[src/rtl/controle_fluxo_agua_param.sv]
// -----------------------------------------------------------------------------
// controle_fluxo_agua_param
//
// Tank-fill controller. Takes N_SENS raw level sensors (thermometer code, bit i
// set = water at or above sensor i), synchronises and debounces them, and drives
// a single inlet valve with hysteresis between LOW_LVL and HIGH_LVL. Flags an
// invalid sensor pattern and a fill that makes no progress for TIMEOUT_CYCLES.
//
// Ports:
//   clk         in   1        system clock, rising edge
//   rst_n       in   1        asynchronous active-low reset
//   enable      in   1        controller enable
//   sensor      in   N_SENS   raw asynchronous level sensors
//   fault_clr   in   1        one-cycle fault acknowledge
//   valve       out  1        1 = inlet valve open (registered, = state FILL)
//   level       out  LVL_W    debounced level, popcount of accepted vector
//   state       out  2        00 IDLE, 01 FILL, 10 FULL, 11 FAULT
//   fault_code  out  2        00 none, 01 invalid pattern, 10 fill timeout
//   fill_count  out  16       FILL->FULL count, saturating (only when
//                             CONTROLE_FLUXO_FILL_COUNT_EN is defined)
//
// Optional feature macro: CONTROLE_FLUXO_FILL_COUNT_EN
//
// Interface handshake: there is no valid/ready pair on this block. fault_clr is
// a plain level sampled on every rising edge; it only acts in FAULT with a
// valid accepted sensor vector, and is ignored everywhere else.
// The state output doubles as the debug view of the FSM.
// -----------------------------------------------------------------------------
module controle_fluxo_agua_param #(
   parameter int N_SENS         = 4,
   parameter int DEB_CYCLES     = 8,
   parameter int TIMEOUT_CYCLES = 1000,
   parameter int LOW_LVL        = 1,
   parameter int HIGH_LVL       = 4
) (
   input  logic                          clk,
   input  logic                          rst_n,
   input  logic                          enable,
   input  logic [N_SENS-1:0]             sensor,
   input  logic                          fault_clr,
   output logic                          valve,
   output logic [$clog2(N_SENS+1)-1:0]   level,
   output logic [1:0]                    state,
   output logic [1:0]                    fault_code
`ifdef CONTROLE_FLUXO_FILL_COUNT_EN
   ,
   output logic [15:0]                   fill_count
`endif
);

   localparam int LVL_W = $clog2(N_SENS + 1);
   localparam int DEB_W = $clog2(DEB_CYCLES + 1);
   localparam int TMO_W = $clog2(TIMEOUT_CYCLES + 1);

   typedef enum logic [1:0] {
      ST_IDLE  = 2'b00,
      ST_FILL  = 2'b01,
      ST_FULL  = 2'b10,
      ST_FAULT = 2'b11
   } state_t;

   // A thermometer code 2^k-1 is the only pattern where v & (v+1) is zero;
   // the all-ones vector wraps v+1 to zero and is accepted as well.
   function automatic logic is_thermo(input logic [N_SENS-1:0] v);
      logic [N_SENS-1:0] v_inc;
      v_inc = v + 1'b1;
      return ((v & v_inc) == '0);
   endfunction

   function automatic logic [LVL_W-1:0] popcount(input logic [N_SENS-1:0] v);
      logic [LVL_W-1:0] cnt;
      cnt = '0;
      for (int i = 0; i < N_SENS; i++) begin
         cnt = cnt + LVL_W'(v[i]);
      end
      return cnt;
   endfunction

   logic [N_SENS-1:0] r_sync1;
   logic [N_SENS-1:0] r_sync2;
   logic [N_SENS-1:0] r_sens_q;
   logic [DEB_W-1:0]  r_deb_cnt;
   logic [TMO_W-1:0]  r_tmo;
   logic [LVL_W-1:0]  r_level;
   state_t            r_state;
   logic              r_valve;
   logic [1:0]        r_fault_code;

   logic [DEB_W-1:0]  w_deb_nxt;
   logic              w_deb_hit;
   logic [LVL_W-1:0]  w_level_nxt;
   logic              w_lvl_up;
   logic              w_q_valid;
   logic [TMO_W-1:0]  w_tmo_inc;
   logic              w_tmo_exp;
   logic [TMO_W-1:0]  w_tmo_d;
   state_t            w_state_nxt;
   logic [1:0]        w_code_nxt;

   // ---------------------------------------------------------------------------
   // Debounce. r_sync1 is the sample about to enter r_sync2 (sens_s), so
   // comparing the two tells whether sens_s is about to change. The vector is
   // accepted on the edge the run counter reaches DEB_CYCLES, which together
   // with the two sync stages and the registered FSM gives a step-to-valve
   // latency of 2 + DEB_CYCLES + 1 edges.
   // ---------------------------------------------------------------------------
   always_comb begin
      w_deb_nxt = r_deb_cnt;
      if (r_sync1 != r_sync2) begin
         w_deb_nxt = '0;
      end else if (r_deb_cnt != DEB_W'(DEB_CYCLES)) begin
         w_deb_nxt = r_deb_cnt + 1'b1;
      end
   end

   assign w_deb_hit = (w_deb_nxt == DEB_W'(DEB_CYCLES));

   // Level follows the accepted vector only while that vector is a valid
   // thermometer code; otherwise it keeps the last valid value.
   always_comb begin
      w_level_nxt = r_level;
      if (w_deb_hit && is_thermo(r_sync2)) begin
         w_level_nxt = popcount(r_sync2);
      end
   end

   assign w_lvl_up  = (w_level_nxt > r_level);
   assign w_q_valid = is_thermo(r_sens_q);

   // A level increase on this edge restarts the no-progress timer, and it wins
   // over an expiry landing on the same edge.
   assign w_tmo_inc = w_lvl_up ? '0 : (r_tmo + 1'b1);
   assign w_tmo_exp = (w_tmo_inc == TMO_W'(TIMEOUT_CYCLES));

   // ---------------------------------------------------------------------------
   // FSM next state, priority: invalid pattern, timeout, enable low, level.
   // ---------------------------------------------------------------------------
   always_comb begin
      w_state_nxt = r_state;
      w_code_nxt  = r_fault_code;
      if (r_state == ST_FAULT) begin
         if (fault_clr && w_q_valid) begin
            w_state_nxt = ST_IDLE;
            w_code_nxt  = 2'b00;
         end
      end else if (!w_q_valid) begin
         w_state_nxt = ST_FAULT;
         w_code_nxt  = 2'b01;
      end else if ((r_state == ST_FILL) && w_tmo_exp) begin
         w_state_nxt = ST_FAULT;
         w_code_nxt  = 2'b10;
      end else if (!enable) begin
         w_state_nxt = ST_IDLE;
      end else begin
         case (r_state)
            ST_IDLE: if (r_level <  LVL_W'(LOW_LVL))  w_state_nxt = ST_FILL;
            ST_FILL: if (r_level >= LVL_W'(HIGH_LVL)) w_state_nxt = ST_FULL;
            ST_FULL: if (r_level <  LVL_W'(LOW_LVL))  w_state_nxt = ST_FILL;
            default: w_state_nxt = r_state;
         endcase
      end
   end

   // Timer restarts on entry to FILL and stays at zero outside FILL.
   always_comb begin
      w_tmo_d = '0;
      if ((w_state_nxt == ST_FILL) && (r_state == ST_FILL)) begin
         w_tmo_d = w_tmo_inc;
      end
   end

   always_ff @(posedge clk or negedge rst_n) begin
      if (!rst_n) begin
         r_sync1      <= '0;
         r_sync2      <= '0;
         r_sens_q     <= '0;
         r_deb_cnt    <= '0;
         r_tmo        <= '0;
         r_level      <= '0;
         r_state      <= ST_IDLE;
         r_valve      <= 1'b0;
         r_fault_code <= 2'b00;
      end else begin
         r_sync1      <= sensor;
         r_sync2      <= r_sync1;
         r_deb_cnt    <= w_deb_nxt;
         if (w_deb_hit) begin
            r_sens_q <= r_sync2;
         end
         r_level      <= w_level_nxt;
         r_tmo        <= w_tmo_d;
         r_state      <= w_state_nxt;
         r_valve      <= (w_state_nxt == ST_FILL);
         r_fault_code <= w_code_nxt;
      end
   end

   assign valve      = r_valve;
   assign level      = r_level;
   assign state      = r_state;
   assign fault_code = r_fault_code;

`ifdef CONTROLE_FLUXO_FILL_COUNT_EN
   // Completed fills; faults and fault_clr leave it alone.
   logic [15:0] r_fill_count;
   logic        w_fill_done;

   assign w_fill_done = (r_state == ST_FILL) && (w_state_nxt == ST_FULL);

   always_ff @(posedge clk or negedge rst_n) begin
      if (!rst_n) begin
         r_fill_count <= '0;
      end else if (w_fill_done && (r_fill_count != 16'hFFFF)) begin
         r_fill_count <= r_fill_count + 16'd1;
      end
   end

   assign fill_count = r_fill_count;
`else
   // Fill counter not built in this configuration.
`endif

endmodule
[config.mk]
export PLATFORM = asap7
export DESIGN_NAME = controle_fluxo_agua_param
export DESIGN_NICKNAME = d
export VERILOG_FILES = /design/src/rtl/controle_fluxo_agua_param.sv
export SDC_FILE = /design/constraint.sdc
export NUM_CORES = 1
export LEC_CHECK = 0
export BUFFER_PORTS_ARGS = -buffer_cell BUFx4_ASAP7_75t_R
export CAP_MARGIN = 20
export CELL_PAD_IN_SITES_DETAIL_PLACEMENT = 0
export CELL_PAD_IN_SITES_GLOBAL_PLACEMENT = 1
export CORE_MARGIN = 1
export CORE_UTILIZATION = 52
export CORNER = TC
export DETAILED_ROUTE_END_ITERATION = 7
export PLACE_DENSITY = 0.88
export SYNTH_ARGS = -nofsm -noshare
export SYNTH_HDL_FRONTEND = slang
export SYNTH_SLANG_ARGS = --single-unit
[constraint.sdc]
# times in ps, capacitances in fF
create_clock -name clk -period 645 [get_ports clk]
set_clock_uncertainty 5 [all_clocks]
set_input_delay 32.25 -clock clk [delete_from_list [all_inputs] [get_ports clk]]
set_output_delay 32.25 -clock clk [all_outputs]
set_load 1 [all_outputs]
# [After elaboration in Yosys (flattened, before gate mapping)]
# Index checks and enable logic that the tools add are counted.
[totals] word_cells=57 ff_bits=34 input_bits=8 out_inout_bits=8
[classes] bitwise=2 n_reduce_logical=9 magnitude_cmp=3 n_eq_ne=10 n_addsub=7 n_mux=17
[op_table] operator="2-to-1 mux 2 bit" n=11
[op_table] operator="2-to-1 mux 10 bit" n=2
[op_table] operator="adder 4 x 1 -> 4 bit (second input constant)" n=3
[op_table] operator="adder 10 x 1 -> 10 bit (second input constant)" n=1
[op_table] operator="equality test 10 bit (second input constant)" n=1
[op_table] operator="AND 4 bit" n=2
[op_table] operator="zero test 4 bit" n=2
[op_table] operator="2-to-1 mux 4 bit" n=2
[op_table] operator="equality test 2 x 1 -> 1 bit (second input constant)" n=2
[op_table] operator="equality test 2 bit (second input constant)" n=2
[op_table] operator="equality test 4 bit (second input constant)" n=1
[op_table] operator="logical AND 1 bit" n=4
[op_table] operator="inequality test 4 bit" n=1
[op_table] operator="inequality test 4 bit (second input constant)" n=1
[op_table] operator="case mux 2 bit (2 select lines)" n=1
[op_table] operator="adder 2 x 1 -> 3 bit" n=1
[op_table] operator="adder 3 x 1 -> 3 bit" n=1
[op_table] operator=">= comparator 3 bit (second input constant)" n=1
[op_table] operator="greater-than comparator 3 bit" n=1
[op_table] operator="< comparator 3 x 1 -> 1 bit (second input constant)" n=1
[op_table] operator="2-to-1 mux 3 bit" n=1
[op_table] operator="inequality test 3 x 1 -> 1 bit (second input constant)" n=1
[op_table] operator="adder 1 x 1 -> 2 bit" n=1
[op_table] operator="zero test 2 bit" n=1
[op_table] operator="3 further kinds" n=3

# [Depth between registers and ports, before layout]
# Gate-level depths: netlist of the first run.
[logic_depth] word_depth=16 ltp_mapped=9 ltp_nobuf=8

# [Worst setup path after synthesis of the first run]
# No wires, ideal clock.
[synth_path] path_type="reg-to-reg" start="reg r_sync2[1]" end="reg r_tmo[2]" t_required_ps=617.2 arrival_ps=367.3 setup_slack_ps=249.8 synth_period_minus_slack_ps=395.2 setup_time_ps=22.8 stages_incl_launch_ff=9 n_path_buf=1 cell_sequence="DFFASRHQNx1 INVx1 FAx1 OR4x1 AND3x1 AO32x1 AOI211x1 BUFx2 AND4x1"
[synth_between] elab_chain_len=15 elab_cells_between_ends=21 cone_classes="4 x add/sub; 1 x order compare; 4 x eq/ne; 7 x mux; 1 x bitwise; 4 x reduce/logical"
[synth_rtl] element="start, declared" line="80" source="logic [N_SENS-1:0] r_sync2;"
[synth_rtl] element="start signal, assigned" line="185" source="r_sync2 <= r_sync1;"
[synth_rtl] element="branches (longest 4 deep; another with adder 2 x 1 -> 3 bit)"
[synth_rtl] element="2-to-1 mux 3 bit (*)" line="122" source="if (w_deb_hit && is_thermo(r_sync2)) begin"
[synth_rtl] element="greater-than comparator 3 bit (*)" line="127" source="assign w_lvl_up = (w_level_nxt > r_level);"
[synth_rtl] element="2-to-1 mux 10 bit (*)" line="132" source="assign w_tmo_inc = w_lvl_up ? '0 : (r_tmo + 1'b1);"
[synth_rtl] element="equality test 10 bit" line="133" source="assign w_tmo_exp = (w_tmo_inc == TMO_W'(TIMEOUT_CYCLES));"
[synth_rtl] element="logical AND 1 bit" line="149" source="end else if ((r_state == ST_FILL) && w_tmo_exp) begin"
[synth_rtl] element="2-to-1 mux 2 bit" line="149"
[synth_rtl] element="2-to-1 mux 2 bit" line="146" source="end else if (!w_q_valid) begin"
[synth_rtl] element="2-to-1 mux 2 bit" line="141" source="if (r_state == ST_FAULT) begin"
[synth_rtl] element="equality test 2 x 1 -> 1 bit" line="167" source="if ((w_state_nxt == ST_FILL) && (r_state == ST_FILL)) begin"
[synth_rtl] element="logical AND 1 bit" line="167"
[synth_rtl] element="2-to-1 mux 10 bit (*)" line="167"
[synth_rtl] element="named net w_tmo_d[2]" line="96" source="logic [TMO_W-1:0] w_tmo_d;"
[synth_rtl] element="end signal, assigned" line="191" source="r_tmo <= w_tmo_d;"
[synth_rtl] element="end, declared" line="83" source="logic [TMO_W-1:0] r_tmo;"
# Mark *: on every way through the listed nets, which the timed path passes.
# A chain may end at the register's enable or synchronous reset.

# [Worst setup path in the final report of the first run]
[layout_path] start="reg r_sync2[1]" end="reg r_tmo[4]"
# The elaborated chain is that of the path after synthesis.

==> flow_summary.yaml, run 1 <==
run_status:
  status: "completed"
setup_path:
  critPathMaxStageDelay_ps: 84
  timing_worst_setup_path_type: "register to register"
  crit_path_end_kind: "register"
  crit_fanout: 11
  ff2ff_setup_slack_ps: 204
  startpoint_type: "register"
  cp_cell_sequence: "INVx1 > FAx1 > OR4x1 > AND3x1 > AO32x1 > AOI211x1 > AND4x1"
  rr_endpoint: "r_tmo[4]$_DFF_PN0_"
  crit_family: "simple AND/OR/NAND/NOR gates"
  r2r_start: "r_sync2[1]$_DFF_PN0_"
  crit_slowest_cell: "FAx1"
  reg2reg_depth: 7
  path_buf_inv: 1
  cp.required_ps: 673
  crit_arrival_ps: 469
yosys:
  synthAdderAreaFrac_pct: 0.785
  netlist_instances: 168
  synth_area_sq_um: 26.0
  synth_simple_gate_area_share_pct: 20.6
  synthDistinctLibCells: 31
  avgSynthCellArea_sq_um: 0.155
  yosysSeqAreaShare_pct: 49.6
  synth_xor_area_share_pct: 7.46
  yosys_warnings: 1
  synth_comb_area_leader: "simple AND/OR/NAND/NOR gates"
  synth_compound_area_share_pct: 15.9
  ys_ff_latch: 34
cells_and_area:
  layout-drive-gt1-share_pct: 30.9
  diodes: 0
  fin_nets: 238
  final_util_pct: 66.9
  final_cell_mix: "DFFASRHQNx1 (34), TIEHIx1 (34), INVx1 (24)"
  syn_to_final_growth_pct: 21.9
  fin_cells: 280
  fill_cells: 273
cts:
  root_buffer: "BUFx2"
  cts.htree.levels: 2
  cts_tree: "done"
  cts_setup_buffers: 0
  cts_sinks: 34
  clk_latency_ps: 52
  cts_buffers: 5
  cts_buffer_depth: 2
  path_clk_slew_ps: 33
timing:
  max_freq_ghz: 2.27
  slew_violations: 0
  worst_slew_pin_slew_ps: 118
  relSlewSlack_pct: 63.2
  setup_viol: 0
  setup-tns-final_ps: 0
  finalCriticalPeriod_ps: 441
  grt_setup_unrepaired: "false"
  post-route-period-util_pct: 68.4
  hold_viol: 0
hold_path:
  min_path_cells: 3
  hold_path_class: "input port to register"
  hold_end: "r_sync1[0]$_DFF_PN0_"
  worstHoldStart: "sensor[0]"
power_and_ir_drop:
  powerDensity_nw_per_um2: 3030
  power_w: 0.0000961
  power_leakage_nw: 22.4
  peakVddDrop_uv: 888
route:
  drt_drc_violations_left: 0
  post_drt_via_cell_ratio: 5.98
  wl_m3_um: 211
  vias: 1673
  drtAntennaViolNets: 0
  drt_pass1_iterations: 2
  drtIter0Drc: 40
  post_drt_wl_per_cell_um: 1.50
  wl_m2_um: 164
  dr_wl_m4_um: 34
  routed_wl_um: 420
floorplanning:
  start_util_pct: 54.9
  die_w_um: 9.07
  die-area_sq_um: 82.3
  core_sq_um: 47.4
  die_h_um: 9.07
  fp-row-count: 25
  pin_count: 16
place:
  gp_congestion: 0.507
  io_buffers: 15
  dp_cells: 261
  hpwl_um: 316
grt:
  grt_pass1_wl_um: 710
  grt_pass1_vias: 1602
  grt_use_m4_pct: 2.64
  grt_use_m3_pct: 14.0
  grt-ovfl-total: 0
  grtUsageTotal_pct: 6.99
  use_m2_pct: 15.7
  grt_max_degree: 33
  busiest_layer: "M2"
job:
  drv_cap: 0
[synth_stat cells]
cell type,number,area [sq um]
AND2x2,6,0.525
AND3x1,13,1.14
AND4x1,10,1.02
AND4x2,1,0.117
AO21x1,2,0.175
AO22x1,1,0.131
AO32x1,2,0.233
AOI211x1,2,0.350
AOI21x1,2,0.233
AOI22x1,2,0.292
BUFx2,3,0.219
BUFx3,2,0.175
DFFASRHQNx1,34,12.9
FAx1,1,0.204
INVx1,24,1.05
NAND2x1,9,0.787
NAND3x1,1,0.160
NOR2x1,4,0.350
OA211x2,1,0.117
OA21x2,12,1.22
OA31x2,2,0.437
OAI21x1,8,0.933
OR2x2,3,0.262
OR3x1,4,0.350
OR3x2,1,0.102
OR4x1,2,0.204
OR5x1,3,0.350
TIEHIx1,1,0.0437
XNOR2x1,1,0.175
XNOR2x2,5,0.802
XOR2x2,6,0.962
[logic make-up (layout without fill, tap and decap cells)]
kind of cell / Yosys count / count (layout)
and+or+nand+nor: 57 / 57
DFF: 34 / 34
xor gates and xnor gates: 12 / 12
buffers and inverters: 29 / 58
adders and majority gates: 1 / 1
AOI/OAI and AO/OA: 34 / 34
other: 1 / 34
[registers in the layout, indices dropped and copies added, names as in the netlist]
| register | count |
|---|---|
| r_sync2 | 4 |
| valve | 1 |
| level | 3 |
| fault_code | 2 |
| state | 2 |
| r_tmo | 10 |
| r_deb_cnt | 4 |
| r_sens_q | 4 |
| r_sync1 | 4 |
[per-layer routing]
| layer | share of wire, % | up-vias |
|---|---|---|
| M2 | 39 | 930 |
| M1 | - | 658 |
| M4 | 8.1 | 9 |
| M6 | 0 | 0 |
| M3 | 50 | 76 |
| M7 | 0 | - |
| M5 | 1.9 | 0 |
[where the power goes]
part	leakage, nW	internal, W	switching, W
logic	16.2	0.00000600	0.00000679
clock network	1.03	0.0000215	0.0000208
registers	5.19	0.0000394	0.00000162
total	22.4	0.0000669	0.0000292
[layout make-up]
class                   count  area, sq um  share of cell area (%)
tie cells                  34         1.49                    4.69
clock buffers               7        0.773                    2.44
well taps                  50         1.46                    4.60
flip-flops and latches     34         12.9                    40.7
clock inverters             1       0.0729                   0.230
inverters                  24         1.05                    3.31
multi-input cells         104         11.6                    36.7
repair buffers             26         2.33                    7.36
[through the flow]
stage | setup WS [ps] | hold slack [ps] | area, sq um
final | 204 | 11.7 | 31.7
after global routing | 179 | 5.47 | 31.7
after CTS | 202 | 9.59 | 31.7
after detailed placement | 204 | 39.9 | 30.0
after global placement | 219 | 39.8 | 30.0
after floorplan | 250 | 6.09 | 27.5
[repair_timing]
item | CTS | global route
gates resized for setup | 0 | 0
endpoints found under the hold margin | 38 | 0
hold buffers | 11 | 0
[worst max-delay path by stage]
stage	from	to	slack [ps]	depth (start not counted)
floorplan	r_sync2[1]$_DFF_PN0_	r_tmo[2]$_DFF_PN0_	250	8
global placement	r_sync2[1]$_DFF_PN0_	r_tmo[3]$_DFF_PN0_	219	7
detailed placement	r_sync2[1]$_DFF_PN0_	r_tmo[9]$_DFF_PN0_	204	7
CTS	r_sync2[1]$_DFF_PN0_	r_tmo[4]$_DFF_PN0_	202	7
global route	r_sync2[1]$_DFF_PN0_	r_tmo[4]$_DFF_PN0_	179	7
finish	r_sync2[1]$_DFF_PN0_	r_tmo[4]$_DFF_PN0_	204	7
[worst register-to-register path: cells and delay by family (launching register included)]
kind / cells / stage delay [ps]
buffers and inverters: 1 / 32
AO/OA/AOI/OAI: 2 / 96
AND/OR/NAND/NOR: 3 / 126
flip-flops: 1 / 79
adder cells (fa/ha/maj): 1 / 84
(Power assumes the default switching activity.)
==> run 2: changes to the inputs <==
Settings changed: CORE_UTILIZATION 52 to 44, PLACE_DENSITY 0.88 to 0.8.
Clock period 645 ps to 390 ps, I/O delays scaled along.
==> flow_summary.yaml, run 2 (same netlist as run 1, synthesis figures left out) <==
run_status:
  status: "completed"
cells_and_area:
  layout-drive-gt1-share_pct: 35.8
  regMostFlops: "r_tmo"
  fin_nets: 255
  syn_to_final_growth_pct: 27.0
  final_cell_mix: "DFFASRHQNx1 (34), TIEHIx1 (34), INVx1 (23)"
  final_util_pct: 57.4
  fin_cells: 302
  diodes: 0
  largest_register_ffs: 10
  fill_cells: 312
hold_path:
  hold_path_class: "input port to register"
  worstHoldStart: "enable"
  hold_end: "state[0]$_DFF_PN0_"
  min_path_cells: 3
setup_path:
  crit_arrival_ps: 391
  cp_cell_sequence: "INVx1 > FAx1 > BUFx3 > OR4x1 > AND3x1 > AO32x1 > AOI211x1 > OA31x2"
  cp.required_ps: 420
  r2r_start: "r_sync2[3]$_DFF_PN0_"
  critPathMaxStageDelay_ps: 64
  timing_worst_setup_path_type: "register to register"
  startpoint_type: "register"
  reg2reg_depth: 8
  crit_slowest_cell: "DFFASRHQNx1"
  crit_path_end_kind: "register"
  rr_endpoint: "state[0]$_DFF_PN0_"
  crit_fanout: 4
  ff2ff_setup_slack_ps: 29
route:
  top_layer: "M5"
  drtIter0Drc: 33
  routed_wl_um: 408
  drt_pass1_iterations: 3
  post_drt_wl_per_cell_um: 1.35
  dr_wl_m4_um: 23
  wl_m3_um: 217
  post_drt_via_cell_ratio: 5.73
  vias: 1731
  drt_drc_violations_left: 0
  drtAntennaViolNets: 0
  wl_m2_um: 155
cts:
  cts_resized: 0
  cts_tree: "done"
  cts_buffers: 5
  cts_sinks: 34
  cts.htree.levels: 2
  root_buffer: "BUFx2"
  clk_latency_ps: 51
  path_clk_slew_ps: 30
  cts_buffer_depth: 2
timing:
  finalCriticalPeriod_ps: 361
  relSlewSlack_pct: 54.3
  setup-tns-final_ps: 0
  slew_violations: 0
  hold_viol: 0
  post-route-period-util_pct: 92.7
  max_freq_ghz: 2.77
  grt_setup_unrepaired: "false"
  worst_slew_pin_slew_ps: 146
  setup_viol: 0
place:
  dp_cells: 277
  io_buffers: 15
  hpwl_um: 296
  gp_congestion: 0.558
floorplanning:
  fp-row-count: 28
  die_h_um: 9.69
  start_util_pct: 45.2
  pin_count: 16
  die_w_um: 9.69
  die-area_sq_um: 93.9
  core_sq_um: 57.6
power_and_ir_drop:
  internal-power_w: 0.0000967
  power_w: 0.000143
  powerDensity_nw_per_um2: 4330
  clkPwrFrac_pct: 34.7
  switchingPower_w: 0.0000463
  p_seq_share_pct: 46.7
  peakVddDrop_uv: 1080
  combPwrFrac_pct: 18.6
  sw_frac_of_total_pct: 32.4
  power_leakage_nw: 23.9
grt:
  grt_max_degree: 35
  grt_pass1_wl_um: 709
  grt_pass1_vias: 1659
  grtUsageTotal_pct: 6.04
  grt-ovfl-total: 0
job:
  drv_cap: 0
run 2: changes by cell type in the layout (fill, tap and decap cells not counted), sizes merged:
| cell | before | now |
|---|---|---|
| BUF | 33 | 50 |
| INV | 25 | 24 |
run 2: power by group through the flow:
stage	logic (W)	clock network (W)	registers, W
5_1_grt	0.0000281	0.0000533	0.0000669
3_3_place_gp	0.0000222	0	0.0000690
6_report	0.0000266	0.0000496	0.0000668
2_1_floorplan	0.0000148	0	0.0000694
3_5_place_dp	0.0000222	0	0.0000690
4_1_cts	0.0000262	0.0000505	0.0000668
run 2: metal layers:
layer / vias to the layer above / GRT usage (%)
M1: 690 / -
M2: 978 / 11.8
M3: 50 / 13.0
M4: 13 / 2.66
M5: 0 / 2.02
M6: 0 / 0
M7: - / 0
run 2: worst max-delay path by stage:
stage	slack, ps	start	cells after the start	end
global placement	-15	r_sync2[3]$_DFF_PN0_	7	r_tmo[4]$_DFF_PN0_
global route	16	r_sync2[3]$_DFF_PN0_	9	r_tmo[2]$_DFF_PN0_
CTS	27	r_sync2[3]$_DFF_PN0_	8	state[0]$_DFF_PN0_
finish	29	r_sync2[3]$_DFF_PN0_	8	state[0]$_DFF_PN0_
detailed placement	-23	r_sync2[3]$_DFF_PN0_	7	r_tmo[2]$_DFF_PN0_
floorplan	4	r_sync2[0]$_DFF_PN0_	8	r_tmo[2]$_DFF_PN0_
run 2: repair_timing:
| action | in CTS | in global routing |
|---|---|---|
| endpoints found under the setup margin | 11 | 0 |
| hold endpoints to repair | 38 | 3 |
| setup buffers | 3 | 0 |
| hold buffers | 13 | 2 |
run 2: critical path: cells and delay by family (launching register included):
kind,cells,cell delay (ps)
compound gates,3,116
fa+ha+maj,1,51
buf+inv,2,45
flops,1,64
simple gates,2,64
run 2: area by class of cell:
cell class | count | area [sq um] | area share [%]
clock buffers | 7 | 0.510 | 1.54
inverters | 24 | 1.06 | 3.22
multi-input cells | 104 | 11.6 | 35.2
flip-flops and latches | 34 | 12.9 | 39.0
well taps | 56 | 1.63 | 4.94
tie cells | 34 | 1.49 | 4.50
repair buffers | 43 | 3.82 | 11.6
run 2: metrics by stage:
step / hold WS, ps / worst slack [ps] / area (sq um)
3_3_place_gp: 27.0 / -15.2 / 31.1
2_1_floorplan: -6.66 / 3.72 / 27.5
6_report: 7.67 / 28.7 / 33.0
5_1_grt: 4.59 / 15.9 / 33.0
4_1_cts: 0.740 / 26.7 / 32.9
3_5_place_dp: 27.0 / -23.5 / 31.1
==> run 3: changes to the inputs <==
Settings changed: ABC_AREA set to 1.
==> flow_summary.yaml, run 3 <==
run_status:
  status: "complete, but fails checks"
  violations: "setup timing"
cts:
  cts_tree: "done"
  clk_latency_ps: 52
  path_clk_slew_ps: 35
  cts.htree.levels: 2
  cts_buffers: 5
  cts_sinks: 34
  cts_buffer_depth: 2
  root_buffer: "BUFx2"
cells_and_area:
  layout-drive-gt1-share_pct: 35.9
  multi_input_area_sq_um: 13.6
  seq_area_sq_um: 12.9
  final_common_cell: "INVx1"
  largest_register_ffs: 10
  diodes: 0
  fin_nets: 298
  fill_cells: 361
  syn_to_final_growth_pct: 33.1
  final_cell_mix: "INVx1 (35), DFFASRHQNx1 (34), TIEHIx1 (34)"
  finalInstanceArea_sq_um: 37.2
  regMostFlops: "r_tmo"
  final_util_pct: 59.8
floorplanning:
  die_w_um: 9.97
  die-area_sq_um: 99.4
  core_sq_um: 62.2
  start_util_pct: 44.9
  die_h_um: 9.97
  fp-row-count: 29
  pin_count: 16
power_and_ir_drop:
  power_leakage_nw: 28.7
  peakVddDrop_uv: 1570
  combPwrFrac_pct: 18.0
  internal-power_w: 0.000116
  switchingPower_w: 0.0000555
  sw_frac_of_total_pct: 32.3
  powerDensity_nw_per_um2: 4620
  p_seq_share_pct: 41.0
  clkPwrFrac_pct: 41.0
  power_w: 0.000172
timing:
  finalCriticalPeriod_ps: 406
  slew_violations: 0
  setup-tns-final_ps: -170
  worst_slew_pin_slew_ps: 147
  setup_ws_ps: -15.8
  max_freq_ghz: 2.46
  relSlewSlack_pct: 54.1
  setup_viol: 13
  post-route-period-util_pct: 104
  hold_viol: 0
  grt_setup_unrepaired: "true"
yosys:
  netlist_instances: 194
  yosysTopAreaCell: "DFFASRHQNx1"
  yosys_warnings: 1
  synthDistinctLibCells: 28
  synth_common_cells: "INVx1 (39), DFFASRHQNx1 (34), NOR2x1 (28)"
  yosysSeqAreaShare_pct: 46.1
  synth_area_sq_um: 27.9
  yosysMostFrequentCell: "INVx1"
  avgSynthCellArea_sq_um: 0.144
  ys_async_sr_fraction_pct: 100
  ys_ff_latch: 34
  yosys-top-cells-area: "DFFASRHQNx1 (46%), NOR2x1 (8.8%), INVx1 (6.1%)"
  ys.flop_type: "DFFASRHQNx1"
  synth_top_area_share_pct: 46.1
setup_path:
  timing_worst_setup_path_type: "register to register"
  cp_cell_sequence: "INVx2 > FAx1 > NOR2x1 > INVx2 > NOR2x1 > INVx2 > NAND3x2 > NOR2x1 > OAI21x1 > AOI21x1 > OAI21x1 > AOI21x1 > NAND3x2 > NOR2x1"
  crit_path_end_kind: "register"
  crit_arrival_ps: 448
  crit_slowest_cell: "DFFASRHQNx1"
  startpoint_type: "register"
  crit_fanout: 5
  cp.required_ps: 432
  critPathMaxStageDelay_ps: 77
  crit_family: "simple AND/OR/NAND/NOR gates"
  cpMostUsedCell: "NOR2x1"
  path_buf_inv: 3
grt:
  grt_max_degree: 35
  grt-ovfl-total: 0
  grt_pass1_vias: 1826
  grt_pass1_wl_um: 737
  grtUsageTotal_pct: 5.74
route:
  wl_m2_um: 165
  routed_wl_um: 404
  post_drt_wl_per_cell_um: 1.16
  post_drt_via_cell_ratio: 5.18
  dr_wl_m4_um: 22
  wl_m3_um: 202
  top_layer: "M5"
  drt_drc_violations_left: 0
  drtAntennaViolNets: 0
  drtIter0Drc: 35
  vias: 1804
  drt_pass1_iterations: 3
place:
  place_area_sq_um: 34.6
  hpwl_um: 296
  place_ws_ps: -12.4
  io_buffers: 15
  gp_congestion: 0.562
hold_path:
  hold_path_class: "input port to register"
job:
  drv_cap: 0
-- run 3: worst register-to-register path: cells and delay by family, from the launching register on --
family | cells | stage delay, ps
simple gates | 6 | 140
flops | 1 | 77
fa+ha+maj | 1 | 61
compound gates | 4 | 70
buf+inv | 3 | 49
-- run 3: final cells by class --
type,count,share of cell area [%]
Multi-Input combinational cell,119,36.7
Sequential cell,34,34.7
Timing Repair Buffer,55,13.0
Inverter,40,4.90
Tap cell,58,4.55
Tie cell,34,4.00
Clock buffer,7,2.00
Clock inverter,1,0.235
-- run 3: layer usage --
| metal | global-route usage [%] | vias to the layer above |
|---|---|---|
| M1 | - | 741 |
| M2 | 12.4 | 999 |
| M3 | 11.5 | 54 |
| M4 | 1.89 | 10 |
| M5 | 2.19 | 0 |
| M6 | 0 | 0 |
| M7 | 0 | - |
-- run 3: cells by family after synthesis --
family	share of synthesized area [%]
simple gates	24.6
buf+inv	6.84
flops	46.1
compound gates	12.8
xor+xnor	8.66
fa+ha+maj	0.731
other cells	0.157
-- run 3: timing repair --
item,CTS,global route
cloned,1,0
resized for setup,4,1
setup buffers,2,1
endpoints found under the hold margin,38,0
pin swaps,7,9
setup endpoints to repair,12,15
hold buffers,14,0
-- run 3: worst paths after layout --
path | startpoint | end | slack (ps) | cells past startpoint
max in group asynchronous | rst_n | r_sync1[2]$_DFF_PN0_ | 325 | 3
setup / recovery | r_sync2[3]$_DFF_PN0_ | r_tmo[0]$_DFF_PN0_ | -16 | 14
hold / removal | fault_clr | state[0]$_DFF_PN0_ | 14 | 4
setup reg to reg | r_sync2[3]$_DFF_PN0_ | r_tmo[0]$_DFF_PN0_ | -16 | 14
hold reg to reg | r_sync1[0]$_DFF_PN0_ | r_sync2[0]$_DFF_PN0_ | 48 | 1
min in group asynchronous | rst_n | fault_code[1]$_DFFE_PN0P_ | 19 | 3
-- run 3: power by group through the flow --
stage / Clock, W / Combinational (W) / Sequential [W]
2_1_floorplan: 0 / 0.0000169 / 0.0000728
3_3_place_gp: 0 / 0.0000274 / 0.0000727
3_5_place_dp: 0 / 0.0000276 / 0.0000728
4_1_cts: 0.0000714 / 0.0000310 / 0.0000705
5_1_grt: 0.0000745 / 0.0000329 / 0.0000706
6_report: 0.0000704 / 0.0000309 / 0.0000705
-- run 3: metrics by stage --
step | hold WS, ps | cells
after floorplan | -6.66 | 227
after global placement | 27.0 | 322
after detailed placement | 27.1 | 322
after CTS | 11.9 | 347
after global routing | 10.0 | 348
final | 13.7 | 348
